$ cat src/rtl/bch_wrapper_encoder_mem.sv
// bch_wrapper_encoder_mem: serial systematic BCH parity encoder. It writes the
// parity to memory in the word layout that the decoder memory wrapper reads back.
// Optional build macro BCH_ENC_VERIFY_EN adds a read-back verify pass and the
// O_verify_err output.
module bch_wrapper_encoder_mem #(
  parameter int unsigned              C_DATA_BITS     = 7,
  parameter int unsigned              C_ECC_BITS      = 8,
  parameter logic [C_ECC_BITS-1:0]    C_GEN_POLY      = 8'hD1,
  parameter int unsigned              C_MEM_ADDR_SIZE = 10,
  parameter int unsigned              C_MEM_DATA_SIZE = 8,
  parameter int unsigned              C_MEM_ST_ADDR   = 0
) (
  input  logic                        I_clk,
  input  logic                        I_rst,
  input  logic                        I_start,
  input  logic [C_DATA_BITS-1:0]      I_data,
  input  logic [C_MEM_DATA_SIZE-1:0]  I_mem_data,
  output logic [C_MEM_ADDR_SIZE-1:0]  O_mem_addr,
  output logic [C_MEM_DATA_SIZE-1:0]  O_mem_data,
  output logic                        O_mem_we,
  output logic [C_ECC_BITS-1:0]       O_ecc,
  output logic                        O_busy,
  output logic                        O_done
`ifdef BCH_ENC_VERIFY_EN
  ,
  output logic                        O_verify_err
`endif
);

  // One extra word always, so the write count matches the decoder read count
  localparam int unsigned LP_MEM_WORDS = C_ECC_BITS / C_MEM_DATA_SIZE + 1;
  localparam int unsigned LP_PAD_W     = LP_MEM_WORDS * C_MEM_DATA_SIZE;
  localparam int unsigned LP_CNT_MAX   = (C_DATA_BITS > LP_MEM_WORDS + 1) ?
                                         C_DATA_BITS : LP_MEM_WORDS + 1;
  localparam int unsigned LP_CNT_W     = $clog2(LP_CNT_MAX + 1);

  typedef enum logic [2:0] {
    ST_IDLE,
    ST_SHIFT,
    ST_WRITE,
`ifdef BCH_ENC_VERIFY_EN
    ST_VERIFY,
`endif
    ST_DONE
  } state_t;

  state_t                      state_q, state_d;
  logic [C_ECC_BITS-1:0]       lfsr_q, lfsr_d, lfsr_step;
  logic [C_DATA_BITS-1:0]      shreg_q, shreg_d;
  logic [LP_CNT_W-1:0]         cnt_q, cnt_d, cnt_nx;
  logic [C_ECC_BITS-1:0]       ecc_d;
  logic [C_MEM_ADDR_SIZE-1:0]  addr_d;
  logic [C_MEM_DATA_SIZE-1:0]  data_d;
  logic                        we_d;
  logic                        done_d;
  logic                        fb;
`ifdef BCH_ENC_VERIFY_EN
  logic                        err_q, err_d;
  logic [LP_CNT_W-1:0]         cnt_prev;
`else
  logic                        unused_mem_data;
  assign unused_mem_data = ^I_mem_data;
`endif

  // Word k of the zero-padded parity; word 0 carries the LSBs
  function automatic logic [C_MEM_DATA_SIZE-1:0] ecc_word(
    input logic [C_ECC_BITS-1:0] e,
    input int unsigned           k
  );
    logic [LP_PAD_W-1:0] p;
    p = LP_PAD_W'(e);
    return p[k*C_MEM_DATA_SIZE +: C_MEM_DATA_SIZE];
  endfunction

  // Address of parity word k, wrapping at the address width
  function automatic logic [C_MEM_ADDR_SIZE-1:0] word_addr(input int unsigned k);
    return C_MEM_ADDR_SIZE'(C_MEM_ST_ADDR + k);
  endfunction

  assign cnt_nx = cnt_q + LP_CNT_W'(1);

  // One LFSR division step on the current message MSB
  always_comb begin
    fb        = 1'b0;
    lfsr_step = '0;
    fb        = shreg_q[C_DATA_BITS-1] ^ lfsr_q[C_ECC_BITS-1];
    lfsr_step = (lfsr_q << 1) ^ (fb ? C_GEN_POLY : '0);
  end

  // Next-state and next-output logic
  always_comb begin
    state_d = state_q;
    lfsr_d  = lfsr_q;
    shreg_d = shreg_q;
    cnt_d   = cnt_q;
    ecc_d   = O_ecc;
    addr_d  = O_mem_addr;
    data_d  = O_mem_data;
    we_d    = 1'b0;
    done_d  = 1'b0;
`ifdef BCH_ENC_VERIFY_EN
    err_d    = err_q;
    cnt_prev = '0;
`endif

    case (state_q)
      ST_IDLE: begin
        if (I_start) begin
          shreg_d = I_data;
          lfsr_d  = '0;
          cnt_d   = '0;
          state_d = ST_SHIFT;
`ifdef BCH_ENC_VERIFY_EN
          err_d   = 1'b0;
`endif
        end
      end

      ST_SHIFT: begin
        lfsr_d  = lfsr_step;
        shreg_d = shreg_q << 1;
        if (cnt_q == LP_CNT_W'(C_DATA_BITS - 1)) begin
          ecc_d   = lfsr_step;
          cnt_d   = '0;
          we_d    = 1'b1;
          addr_d  = word_addr(0);
          data_d  = ecc_word(lfsr_step, 0);
          state_d = ST_WRITE;
        end else begin
          cnt_d = cnt_nx;
        end
      end

      ST_WRITE: begin
        if (cnt_q == LP_CNT_W'(LP_MEM_WORDS - 1)) begin
          cnt_d   = '0;
`ifdef BCH_ENC_VERIFY_EN
          addr_d  = word_addr(0);
          state_d = ST_VERIFY;
`else
          done_d  = 1'b1;
          state_d = ST_DONE;
`endif
        end else begin
          cnt_d  = cnt_nx;
          we_d   = 1'b1;
          addr_d = word_addr(32'(cnt_nx));
          data_d = ecc_word(O_ecc, 32'(cnt_nx));
        end
      end

`ifdef BCH_ENC_VERIFY_EN
      // Read data lags its address by one cycle, so compare word cnt-1
      ST_VERIFY: begin
        if (cnt_q != '0) begin
          cnt_prev = cnt_q - LP_CNT_W'(1);
          if (I_mem_data != ecc_word(O_ecc, 32'(cnt_prev))) begin
            err_d = 1'b1;
          end
        end
        if (cnt_q == LP_CNT_W'(LP_MEM_WORDS)) begin
          cnt_d   = '0;
          done_d  = 1'b1;
          state_d = ST_DONE;
        end else begin
          cnt_d = cnt_nx;
          if (cnt_nx < LP_CNT_W'(LP_MEM_WORDS)) begin
            addr_d = word_addr(32'(cnt_nx));
          end
        end
      end
`endif

      ST_DONE: begin
        state_d = ST_IDLE;
      end

      default: begin
        state_d = ST_IDLE;
      end
    endcase
  end

  // State, datapath and registered outputs
  always_ff @(posedge I_clk) begin
    if (I_rst) begin
      state_q    <= ST_IDLE;
      lfsr_q     <= '0;
      shreg_q    <= '0;
      cnt_q      <= '0;
      O_ecc      <= '0;
      O_mem_addr <= '0;
      O_mem_data <= '0;
      O_mem_we   <= 1'b0;
      O_busy     <= 1'b0;
      O_done     <= 1'b0;
`ifdef BCH_ENC_VERIFY_EN
      err_q      <= 1'b0;
`endif
    end else begin
      state_q    <= state_d;
      lfsr_q     <= lfsr_d;
      shreg_q    <= shreg_d;
      cnt_q      <= cnt_d;
      O_ecc      <= ecc_d;
      O_mem_addr <= addr_d;
      O_mem_data <= data_d;
      O_mem_we   <= we_d;
      O_busy     <= (state_d != ST_IDLE);
      O_done     <= done_d;
`ifdef BCH_ENC_VERIFY_EN
      err_q      <= err_d;
`endif
    end
  end

`ifdef BCH_ENC_VERIFY_EN
  assign O_verify_err = err_q;
`endif

endmodule

$ cat config.mk
export PLATFORM = asap7
export DESIGN_NAME = bch_wrapper_encoder_mem
export DESIGN_NICKNAME = d
export VERILOG_FILES = /design/src/rtl/bch_wrapper_encoder_mem.sv
export SDC_FILE = /design/constraint.sdc
export NUM_CORES = 1
export LEC_CHECK = 0
export BUFFER_PORTS_ARGS = -buffer_cell BUFx2_ASAP7_75t_R
export CAP_MARGIN = 20
export CORE_ASPECT_RATIO = 0.5
export CORE_MARGIN = 2.5
export CORE_UTILIZATION = 52
export CORNER = TC
export CTS_BUF_LIST = BUFx4_ASAP7_75t_R
export DETAILED_ROUTE_END_ITERATION = 7
export GPL_TIMING_DRIVEN = 1
export PLACE_DENSITY = 0.8
export SLEW_MARGIN = 15
export SYNTH_ARGS = -nofsm -noshare
export SYNTH_HDL_FRONTEND = slang
export SYNTH_SLANG_ARGS = --single-unit
export TNS_END_PERCENT = 50
$ cat constraint.sdc
# times in ps, capacitances in fF
create_clock -name I_clk -period 240 [get_ports I_clk]
set_input_delay 24 -clock I_clk [delete_from_list [all_inputs] [get_ports I_clk]]
set_output_delay 24 -clock I_clk [all_outputs]
set_load 2 [all_outputs]
* Word level (Yosys, flattened, before mapping)
Index checks and enable logic that the tools add are counted.
W data, S select, Z words.
** Operators by class
- Equal/unequal tests :: 7
- Mux-type cells :: 23
- Bitwise operators :: 3
- Reductions and logical operators :: 10
- Shifts and indexed selects :: 1
- Add/sub/neg operators :: 1
** Operator list (number)
- $mux W8 :: 4
- $pmux W8 S2 :: 2
- $mux W10 :: 2
- $pmux W10 S2 :: 1
- $mux W3 :: 6
- $pmux W3 S3 :: 2
- $shiftx A16 B7 Y8 :: 1
- $pmux W7 S2 :: 1
- $xor A8 B8 Y8 :: 1
- $mux W7 :: 1
- $eq A3 B1 Y1 const B :: 2
- $ne A2 B2 Y1 const B :: 3
- $reduce_and A2 Y1 :: 3
- $reduce_bool A3 Y1 :: 2
- $reduce_bool A2 Y1 :: 2
- $add A3 B1 Y3 const B :: 1
- $eq A3 B2 Y1 const B :: 1
- $eq A3 B3 Y1 const B :: 1
- $logic_not A3 Y1 :: 1
- $mux W1 :: 3
- $reduce_and A3 Y1 :: 1
- $pmux W1 S2 :: 1
- $reduce_or A2 Y1 :: 1
- $not A1 Y1 :: 1
- $xor A1 B1 Y1 :: 1
** Storage, ports and cells
- Input port bits :: 18
- Register bits :: 50
- Output and inout bits :: 29
- Logic and storage cells :: 55

* Depth between registers and ports, before layout
Gate-level depths: netlist (run 1).
- Depth after elaboration :: 5
- Gate-level depth with buffers :: 8
- Gate-level depth less buffers :: 5

* Least setup slack after synthesis (run 1)
OpenSTA, ideal clock, no wires.
- Path kind :: register -> register
- From :: register state_q[1]
- To :: register O_mem_addr[2]
- Cell stages (with the launch flop) :: 9
- Data required time :: 219.6 ps
- Library setup time :: 20.4 ps
- Path buffers :: 3
- Arrival :: 211.4 ps
- Path slack :: 8.1 ps
- Clock period less this slack :: 231.9 ps
- Cells stage by stage :: DFFHQNx1 > BUFx3 > INVx2 > AND2x2 > OA21x2 > BUFx6f > NOR2x2 > BUFx6f > AO32x1
** Between the ends
- Longest elaborated chain between the ends :: 3
- Elaborated cells on any way between the ends :: 7
- Classes of those cells :: 4 x eq/ne; 1 x mux; 2 x reduce/logical
** Ends and longest elaborated chain
- start: declaration :: RTL line 47 : state_t state_q, state_d;
- start signal: assignment :: RTL line 201 : state_q <= state_d;
- $eq A3 B2 Y1 / $eq A3 B1 Y1 (equally long branches) :: RTL line 106 : case (state_q)
- $ne A2 B2 Y1 (no source line) / $reduce_bool A2 Y1 (equally long branches)
- $reduce_and A3 Y1 (no source line)
- end signal: assignment :: RTL line 206 : O_mem_addr <= addr_d;
- end: declaration :: RTL line 18 : output logic [C_MEM_ADDR_SIZE-1:0] O_mem_addr,
Several ways; a longest one is shown, not always the timed one.
A chain may end at the register's enable or synchronous reset.

* Final worst setup path (run 1)
- From :: register cnt_q[1]
- To :: register O_ecc[4]
** Between the ends
- Longest elaborated chain between the ends :: 2
** Ends and longest elaborated chain
- start: declaration :: RTL line 50 : logic [LP_CNT_W-1:0] cnt_q, cnt_d, cnt_nx;
- start signal: assignment :: RTL line 204 : cnt_q <= cnt_d;
- $eq A3 B3 Y1 :: RTL line 122 : if (cnt_q == LP_CNT_W'(C_DATA_BITS - 1)) begin
- $reduce_and A2 Y1 (no source line)
- end signal: assignment :: RTL line 191 : O_ecc <= '0;
- end signal: assignment :: RTL line 205 : O_ecc <= ecc_d;
- end: declaration :: RTL line 21 : output logic [C_ECC_BITS-1:0] O_ecc,
No other way between the ends.

==> results of run 1 <==
[where the power goes]
part | total (mW) | switching (mW) | internal [mW] | leakage, nW
clock network | 0.106 | 0.0655 | 0.0401 | 0.699
logic | 0.0508 | 0.0283 | 0.0225 | 23.4
registers | 0.218 | 0.00485 | 0.213 | 9.38
[synthesized netlist by cell type, drive strengths merged, types with 2 or more instances]
cell    count
DFFHQN     42
INV        30
BUF        24
NAND2      19
OA211      18
AOI211     14
OA21       12
AND2       10
NOR2       10
OAI22       7
OA222       5
XNOR2       5
AND3        4
AO21        3
AO32        3
OA22        3
OAI21       3
OR3         3
OR2         2
[timing repair]
item | 4_1_cts | 5_1_grt
pin swaps | 0 | 1
gates resized for setup | 2 | 1
hold buffers | 1 | 0
setup buffers | 3 | 2
endpoints found under the hold margin | 1 | 0
gates cloned | 0 | 1
setup endpoints to repair | 8 | 10
[layout make-up]
| type | instances | share of cell area [%] |
|---|---|---|
| multi-input combinational | 125 | 42.4 |
| sequential | 42 | 35.4 |
| timing repair buffer | 53 | 12.4 |
| inverter | 30 | 3.95 |
| tap | 38 | 3.19 |
| clock buffer | 5 | 1.47 |
| tie | 7 | 0.882 |
| clock inverter | 2 | 0.336 |
[how the worst min path moves through the flow]
stage | slack (ps) | start | endpoint
2_1_floorplan | 34 | I_start | O_busy
3_3_place_gp | 57 | shreg_q[5] | shreg_q[5]
3_5_place_dp | 58 | shreg_q[1] | shreg_q[1]
4_1_cts | 4 | I_data[0] | shreg_q[0]
5_1_grt | 3 | I_data[0] | shreg_q[0]
6_report | 6 | I_data[0] | shreg_q[0]
[cells by family after synthesis]
logic type	share of synthesized area, %
compound gates	30.3
buf+inv	11.5
simple gates	14.9
flops	40.5
xor+xnor	2.65
other cells	0.145
[critical path, delay by kind of cell, from the launching register on]
family | cells | cell delay [ps]
AOI/OAI and AO/OA | 1 | 29
DFF | 1 | 70
and+or+nand+nor | 4 | 120
[metrics by stage]
| stage | TNS (ps) | worst slack (ps) | area (um2) | utilization [%] |
|---|---|---|---|---|
| floorplan | 0 | 8.15 | 30.5 | - |
| global placement | -3.70 | -2.06 | 33.3 | 60.3 |
| detailed placement | -11.7 | -5.88 | 33.3 | 60.3 |
| CTS | 0 | 0.359 | 34.3 | 62.2 |
| global route | 0 | 0.904 | 34.7 | 62.9 |
| finish | 0 | 7.27 | 34.7 | 62.9 |
[layout by cell type, fill, tap and decap left out, drive strengths merged]
master and count:
AND3 4, NOR2 10, XNOR2 5, OA211 18, AOI211 14, AND2 10, AOI21 1, OA222 5
BUF 58, INV 32, DFFHQN 42, OR4 1, NAND2 19, AND4 1, OR2 2, AO21 3
AO32 3, OR3 3, OAI21 3, TIELO 7, OAI22 7, OA21 13, OA22 3
[state kept, by name (all words and copies together) (netlist names)]
register,cells
lfsr_q,8
O_ecc,8
O_done,1
cnt_q,3
O_busy,1
shreg_q,7
O_mem_data,8
state_q,2
O_mem_we,1
O_mem_addr,3
[layer usage]
metal  track usage (%)  up-vias
M1                   -      830
M2                9.88     1089
M3                7.03      108
M4                2.27       23
M5                1.49        2
M6                   0        0
M7                   0        -
==> results by group, run 1 <==
Status
  • Status: completed

Finish
  • Nets: between 200 and 300
  • Area occupied by registers: between 10 and 15 um2
  • Area grow syn2layout: 14.6%
  • Fillers: approximately 290
  • Number of diodes: 0
  • Area of the multi-input gates: about 15 um2
  • Finished Layout Cells: a little over 300
  • Share of layout cells above drive strength 1: around 47%

Setup path
  • CP startpoint kind: flop
  • Setup slack, reg-to-reg: 7 ps
  • Worst path cell trace: NOR2x2 > AND3x4 > AND2x2 > NAND2x1 > OA211x2
  • Worst reg-to-reg path cell count: 5
  • R2r startpoint: cnt_q[1]
  • Crit path arrival time: between 200 and 300 ps
  • Worst Path Required: 285 ps
  • Crit path from: cnt_q[1]
  • Reg-to-Reg End: O_ecc[4]
  • Crit end category: flop
  • Largest stage delay, worst path: 70 ps
  • Critical path class: reg -> reg
  • CP max stage cell: DFFHQNx1
  • Crit path to: O_ecc[4]
  • Crit Path Max Fanout: 17

Detailed routing
  • M3 WL: about 240 um
  • # DRC: 0
  • Vias per cell: just under 7
  • DR vias: slightly above 2000
  • DR iter-0 viols: 43
  • M4 routed WL: roughly 73 um
  • Drt first pass iters: 3
  • Drt wl/cell: ~1.9 um
  • Final wirelength: approximately 580 um
  • Post-route ant nets: 0
  • WL M2: between 200 and 300 um

Clock tree
  • Root Driver: BUFx4
  • CTS tree: built
  • Worst-path clk slew: roughly 24 ps
  • Clock Tree Buf Depth: 2
  • Skew-Pair Late Insertion Delay: about 56 ps
  • Total CTS buffers: 5
  • Clock sinks: 42
  • H-tree depth: 2

Die
  • Die Height: a little over 10 um
  • Die W: around 16 um
  • Cell Rows: 19
  • Die area: ~160 um2
  • Core area: about 55 um2
  • I/O pins: 47
  • Initial Util: 54.9%

Synthesis
  • Synthesized flop and latch total: between 40 and 50
  • Yosys cell types: 29
  • Post-Synthesis Cells: approximately 220
  • Async set-reset flop share out of synthesis: 0%
  • Synth area leaders: DFFHQNx1 (40%), AOI211x1 (8.1%), OA211x2 (6.9%)
  • Syn Area/Cell: 0.137 um2
  • Yosys top cell area share: between 40% and 50%
  • Dominant synthesized flop cell: DFFHQNx1
  • Post-synthesis sequential area ratio: roughly 40%
  • Synth area leader: DFFHQNx1
  • Mapped cell area: 30.3 um2
  • Synth Warn #: 1

Placement
  • Placed cells: 288
  • HPWL Detailed: around 440 um
  • Input/output buffers: 31
  • Global placer's final weighted congestion: 0.551

GRT
  • First-pass GRT wire length: ~900 um
  • GR Overflow Total: 0
  • Pin count of the biggest net entering global routing: 21
  • Gr usage total: under 10%
  • Vias in the first global route: 1833

STA
  • Maximum clock rate: 4300 MHz
  • Worst slew pin tran: between 100 and 150 ps
  • Unrepaired setup endpoints after global routing: no
  • Fin crit share: a little over nine tenths
  • Tightest hold margin: ~5.7 ps
  • Worst Skew: 3.06 ps
  • Rel. slew slack: 68.0%
  • Hold Fails Final Rpt: 0
  • Fin crit period: about 230 ps
  • Final Max Tran Viols: 0
  • Setup Viol. Count Final: 0

Flow run
  • Max-Cap Viols: 0

Worst hold path
  • Hold Path Depth: 3
  • Worst hold path class: in -> reg

Power
  • Leakage: between 30 and 40 nW
  • Power per Cell Area: 10800 mW/mm2
  • Pwr Total: about 0.37 mW
  • VDD IR max: 4.60 mV
Power figures use the tool's default switching activity.
==> run 2: changes to the inputs <==
Settings changed: CORE_UTILIZATION 52 to 55, PLACE_DENSITY 0.8 to 0.81.
Clock period 240 ps to 290 ps, I/O delays scaled along.
==> run 2 against run 1 <==
Compared with the run above: clock skew barely moved; critical path depth is 1 lower; maximum frequency shrank 15%; non-clock buffer count fell by 18; die area is 3.3% lower; combinational power decreased by 26%; wire length is 5.4% lower; critical endpoint is now O_mem_addr[0]; largest power group unchanged.
==> results by group, run 2 (synthesis gave the netlist of run 1 again) <==
Setup path
  • Setup slack, reg-to-reg: 17 ps (+9 ps)
  • Worst Path Required: 346 ps (+61 ps)
  • Worst reg-to-reg path cell count: 4 (-1)
  • Crit path arrival time: 329 ps (+52 ps)
  • R2r startpoint: cnt_q[2]
  • Worst path buffer plus inverter count: 0 (unchanged)
  • Critical path class: reg -> reg
  • Reg-to-Reg End: O_mem_addr[0]
  • Largest stage delay, worst path: 89 ps (+19 ps)
  • CP max stage cell: DFFHQNx1
  • Crit end category: flop
  • Crit path max-delay family: simple AND/OR/NAND/NOR gates
  • Worst path cell trace: NAND2x1 > AND3x1 > NOR2x2 > AO32x1
  • Crit Path Max Fanout: 11 (-6)
  • CP startpoint kind: flop

Finish
  • Share of layout cells above drive strength 1: 41.5% (-5.1 points)
  • Largest regs: O_ecc (8), O_mem_data (8), lfsr_q (8)
  • Number of diodes: 0 (unchanged)
  • Finished Layout Cells: 282 (-6.6%)
  • Most frequent cells in the layout: DFFHQNx1 (42), BUFx2 (31), INVx1 (28)
  • Commonest non-fill, non-tap cell in the layout: DFFHQNx1
  • Area grow syn2layout: 8.72%
  • Nets: 263 (-6.7%)

Clock tree
  • Clock sinks: 42 (unchanged)
  • Clock Tree Buf Depth: 2 (unchanged)
  • Total CTS buffers: 5 (unchanged)
  • H-tree depth: 2 (unchanged)
  • CTS tree: built
  • Hold_buf cts: 0 (-1)
  • Worst-path clk slew: 25 ps (about the same)
  • Skew-Pair Late Insertion Delay: 58 ps (about the same)
  • Post-CTS setup buffer count: 0 (-3)
  • Root Driver: BUFx4
  • Post-CTS sizing: 0 (-2)

GRT
  • Pin count of the biggest net entering global routing: 25 (+19%)
  • First-pass GRT wire length: 896 um (-0.67%)
  • Vias in the first global route: 1730 (-5.6%)
  • GR Overflow Total: 0 (unchanged)
  • Gr usage total: 4.36% (+0.16 points)

STA
  • Worst Skew: 3.05 ps (-0.0103 ps)
  • Maximum clock rate: 3660 MHz (-15%)
  • Rel. slew slack: 55.2% (-13 points)
  • Unrepaired setup endpoints after global routing: no
  • Hold Fails Final Rpt: 0 (unchanged)
  • Fin crit share: 94.3% (-2.7 points)
  • Setup Viol. Count Final: 0 (unchanged)
  • Final Max Tran Viols: 0 (unchanged)
  • Total negative slack: 0 ps (unchanged)
  • Worst slew pin tran: 143 ps (+40.9 ps)
  • Worst setup margin: 16.6 ps (+9.35 ps)
  • Fin crit period: 273 ps (+40.6 ps)

Die
  • Die area: 159 um2 (-3.3%)
  • Die Height: 10.2 um (-1.4%)
  • Die W: 15.5 um (-1.9%)
  • I/O pins: 47 (unchanged)
  • Core area: 50.7 um2 (-8.1%)
  • Cell Rows: 18 (-1)
  • Initial Util: 59.8% (+4.9 points)

Detailed routing
  • WL M2: 249 um (-0.80%)
  • M3 WL: 210 um (-11%)
  • Drt first pass iters: 3 (unchanged)
  • DR vias: 1932 (-5.8%)
  • Post-route ant nets: 0 (unchanged)
  • M4 routed WL: 73 um (unchanged)
  • Final wirelength: 548 um (-5.4%)
  • Drt wl/cell: 1.94 um (+1.4%)
  • DR iter-0 viols: 44 (+2.3%)
  • # DRC: 0 (unchanged)
  • Vias per cell: 6.85 (+0.83%)

Placement
  • HPWL Detailed: 412 um (-6.5%)
  • Worst slack, placed: 20.0 ps (+25.8 ps)
  • Input/output buffers: 31 (unchanged)
  • Global placer's final weighted congestion: 0.553 (+0.31%)
  • Placed cells: 274 (-4.9%)

Worst hold path
  • Hold Crit Endpoint: O_busy
  • Hold Path Depth: 3 (unchanged)
  • Hold_sp: I_start
  • Worst hold path class: in -> reg

Power
  • Power per Cell Area: 9580 mW/mm2 (-11%)
  • VDD IR max: 3.21 mV (-30%)
  • Pwr Total: 0.315 mW (-16%)
  • Leakage: 29.9 nW (-11%)

Status
  • Status: completed

Flow run
  • Max-Cap Viols: 0 (unchanged)
-- run 2: worst max path at each step --
stage | from | end | slack, ps | cells after the start
after global placement | cnt_q[2] | O_mem_addr[0] | 24 | 4
final | cnt_q[2] | O_mem_addr[0] | 17 | 4
after global routing | cnt_q[2] | O_mem_addr[2] | 8 | 4
after detailed placement | cnt_q[2] | O_mem_addr[0] | 20 | 4
after floorplan | state_q[1] | O_mem_addr[2] | 58 | 8
after CTS | cnt_q[2] | O_mem_addr[0] | 18 | 4
-- run 2: stage by stage --
stage                     utilization (%)  hold WS (ps)  instance area, um2
after CTS                            65.0          3.58                32.9
after global placement               63.5          57.3                32.1
after floorplan                         -          39.2                30.5
after detailed placement             63.5          57.3                32.1
final                                65.0          4.45                32.9
after global routing                 65.0          4.35                32.9
-- run 2: final cells by class --
| cell class | instances | area, um2 |
|---|---|---|
| Sequential cell | 42 | 12.2 |
| Multi-Input combinational cell | 124 | 14.5 |
| Inverter | 30 | 1.37 |
| Tap cell | 36 | 1.05 |
| Tie cell | 7 | 0.306 |
| Fill cell | 263 | 17.7 |
| Timing Repair Buffer | 35 | 2.67 |
| Clock buffer | 5 | 0.510 |
| Clock inverter | 3 | 0.248 |
-- run 2: where the power goes --
group          leakage (nW)  switching, mW  internal, mW  total (mW)
logic                  19.8         0.0212        0.0162      0.0375
clock network         0.878         0.0606        0.0361      0.0967
registers              9.28        0.00522         0.176       0.181
-- run 2: routing by layer --
layer | part of all wire (%) | track usage, % | up-vias
M1 | - | - | 791
M2 | 45 | 10.6 | 1015
M3 | 38 | 6.75 | 107
M4 | 13 | 2.85 | 19
M5 | 2.7 | 1.19 | 0
M6 | 0 | 0 | 0
M7 | 0 | 0 | -
-- run 2: worst min-delay path, stage by stage --
cell and delay [ps]:
BUFx2 21, OAI21x1 17, NOR2x1 9
==> run 3: changes to the inputs <==
Settings changed: CORE_UTILIZATION 55 to 52, PLACE_DENSITY 0.81 to 0.8.
Clock period 290 ps to 220 ps, I/O delays scaled along.
==> run 3 against run 2 <==
Compared with the run above: clock skew shrank 0.087 ps; die area grew 3.4%; critical path depth rose by 2; power is 36% higher; global-route usage decreased by 0.095 points; combinational power increased by 58%; the run now ends with setup timing unresolved; core utilization is 0.65 points higher; critical path type unchanged; worst setup slack worse by 27 ps.
==> results by group, run 3 (synthesis gave the netlist of run 1 again) <==
Status
  • Failing checks: setup timing
  • Status: finished with violations

Clock tree
  • H-tree depth: 2 (unchanged)
  • Clock Tree Buf Depth: 2 (unchanged)
  • Total CTS buffers: 5 (unchanged)
  • Skew-Pair Late Insertion Delay: 57 ps (about the same)
  • CTS tree: built
  • Clock sinks: 42 (unchanged)
  • Worst-path clk slew: 25 ps (about the same)
  • Root Driver: BUFx4

GRT
  • Gr usage total: 4.27% (-0.095 points)
  • First-pass GRT wire length: 925 um (+3.2%)
  • GR Overflow Total: 0 (unchanged)
  • Vias in the first global route: 1863 (+7.7%)
  • Pin count of the biggest net entering global routing: 21 (-16%)

Setup path
  • Crit end category: flop
  • Critical path class: reg -> reg
  • Largest stage delay, worst path: 74 ps (-15 ps)
  • Crit Path Max Fanout: 6 (-5)
  • CP startpoint kind: flop
  • Worst reg-to-reg path cell count: 6 (+2)
  • Worst Path Required: 264 ps (-82 ps)
  • Crit path arrival time: 274 ps (-55 ps)
  • CP max stage cell: DFFHQNx1
  • Worst path cell trace: INVx3 > AND2x2 > OA21x2 > BUFx6f > OA222x2 > AOI211x1

STA
  • Fin crit period: 231 ps (-42.5 ps)
  • Final Max Tran Viols: 0 (unchanged)
  • Worst setup margin: -10.8 ps (-27.5 ps)
  • Rel. slew slack: 73.6% (+18 points)
  • Worst slew pin tran: 84.3 ps (-59.0 ps)
  • Worst Skew: 2.96 ps (-0.0875 ps)
  • Maximum clock rate: 4330 MHz (+18%)
  • Setup Viol. Count Final: 14 (+14)
  • Fin crit share: 105% (+11 points)
  • Unrepaired setup endpoints after global routing: yes
  • Hold Fails Final Rpt: 0 (unchanged)

Placement
  • Placed cells: 295 (+7.7%)
  • Input/output buffers: 31 (unchanged)
  • Worst slack, placed: -11.9 ps (-31.9 ps)
  • HPWL Detailed: 452 um (+9.8%)
  • Global placer's final weighted congestion: 0.567 (+2.6%)
  • Placed Area: 34.2 um2 (+6.3%)

Die
  • Die Height: 10.4 um (+1.5%)
  • Core area: 55.1 um2 (+8.8%)
  • Die W: 15.8 um (+1.9%)
  • Cell Rows: 19 (+1)
  • I/O pins: 47 (unchanged)
  • Initial Util: 54.9% (-4.9 points)
  • Die area: 164 um2 (+3.4%)

Finish
  • Number of diodes: 0 (unchanged)
  • Fillers: 271 (+3.0%)
  • Share of layout cells above drive strength 1: 48.5% (+7.1 points)
  • Most frequent cells in the layout: DFFHQNx1 (42), BUFx2 (32), INVx1 (28)
  • Commonest non-fill, non-tap cell in the layout: DFFHQNx1
  • Finished Layout Cells: 312 (+11%)
  • Nets: 291 (+11%)
  • Largest regs: O_ecc (8), O_mem_data (8), lfsr_q (8)
  • Fin area: 36.2 um2 (+9.9%)
  • Area grow syn2layout: 19.5%

Power
  • Leakage: 36.4 nW (+21%)
  • VDD IR max: 5.37 mV (+68%)
  • Power per Cell Area: 11900 mW/mm2 (+24%)
  • Pwr Total: 0.429 mW (+36%)

Detailed routing
  • # DRC: 0 (unchanged)
  • Drt first pass iters: 4 (+1)
  • DR iter-0 viols: 65 (+48%)
  • Post-route ant nets: 0 (unchanged)
  • Vias per cell: 6.71 (-2.1%)
  • Drt wl/cell: 1.93 um (-0.87%)
  • DR vias: 2092 (+8.3%)
  • Final wirelength: 601 um (+9.7%)

Worst hold path
  • Worst hold path class: in -> reg
  • Hold Path Depth: 3 (unchanged)

Flow run
  • Max-Cap Viols: 0 (unchanged)
-- run 3: cell count changes in the layout (fill, tap and decap cells not counted), moves of 2 or more --
cell	before	now
BUFx3	3	21
BUFx6f	1	8
AND2x4	0	2
INVx2	2	0
INVx3	0	2
NAND2x1	19	17
NAND2x2	0	2
-- run 3: what timing repair did --
item / in CTS / in global routing
endpoints found under the hold margin: 1 / 0
pin swaps: 2 / 8
hold buffers: 1 / 0
resized for setup: 2 / 7
setup endpoints to repair: 23 / 32
gates cloned: 0 / 3
setup buffers: 2 / 3
-- run 3: through the flow --
step / hold slack [ps] / setup TNS (ps) / utilization [%]
final: 1.74 / -81.4 / 65.6
after CTS: 1.14 / -72.4 / 64.0
after detailed placement: 56.9 / -79.6 / 62.0
after global placement: 57.1 / -30.0 / 62.0
after floorplan: 32.2 / -64.2 / -
after global routing: 0.368 / -226 / 65.6
-- run 3: final cells by class --
| type | count | area [um2] | share of cell area (%) |
|---|---|---|---|
| multi-input cells | 126 | 15.0 | 41.5 |
| clock buffers | 6 | 0.612 | 1.69 |
| repair buffers | 61 | 5.34 | 14.8 |
| well taps | 38 | 1.11 | 3.06 |
| flip-flops and latches | 42 | 12.2 | 33.9 |
| tie cells | 7 | 0.306 | 0.846 |
| clock inverters | 2 | 0.160 | 0.443 |
| inverters | 30 | 1.39 | 3.83 |
-- run 3: worst max-delay path, delay by kind of cell, from the launching register on --
kind / cells / cell delay (ps)
flops: 1 / 74
simple gates: 1 / 24
compound gates: 3 / 78
buf+inv: 2 / 41
-- run 3: per-layer routing --
layer / wire, um / global-route usage, % / vias up / share of wire [%]
M5: 11 / 0.928 / 0 / 1.8
M3: 251 / 6.96 / 116 / 42
M4: 81 / 2.80 / 22 / 13
M2: 257 / 10.3 / 1105 / 43
M1: - / - / 849 / -
M7: 0 / 0 / - / 0
M6: 0 / 0 / 0 / 0
-- run 3: worst paths after layout --
| check | start | to | slack (ps) |
|---|---|---|---|
| setup / recovery | state_q[1] | O_mem_data[3] | -11 |
| hold / removal | I_data[0] | shreg_q[0] | 2 |
| setup reg to reg | state_q[1] | O_mem_data[3] | -11 |
| hold reg to reg | O_mem_data[1] | O_mem_data[1] | 58 |
-- run 3: where the power goes --
group	internal (mW)	total (mW)	switching (mW)
clock network	0.0534	0.132	0.0784
registers	0.232	0.238	0.00635
logic	0.0276	0.0592	0.0315
total	0.313	0.429	0.116
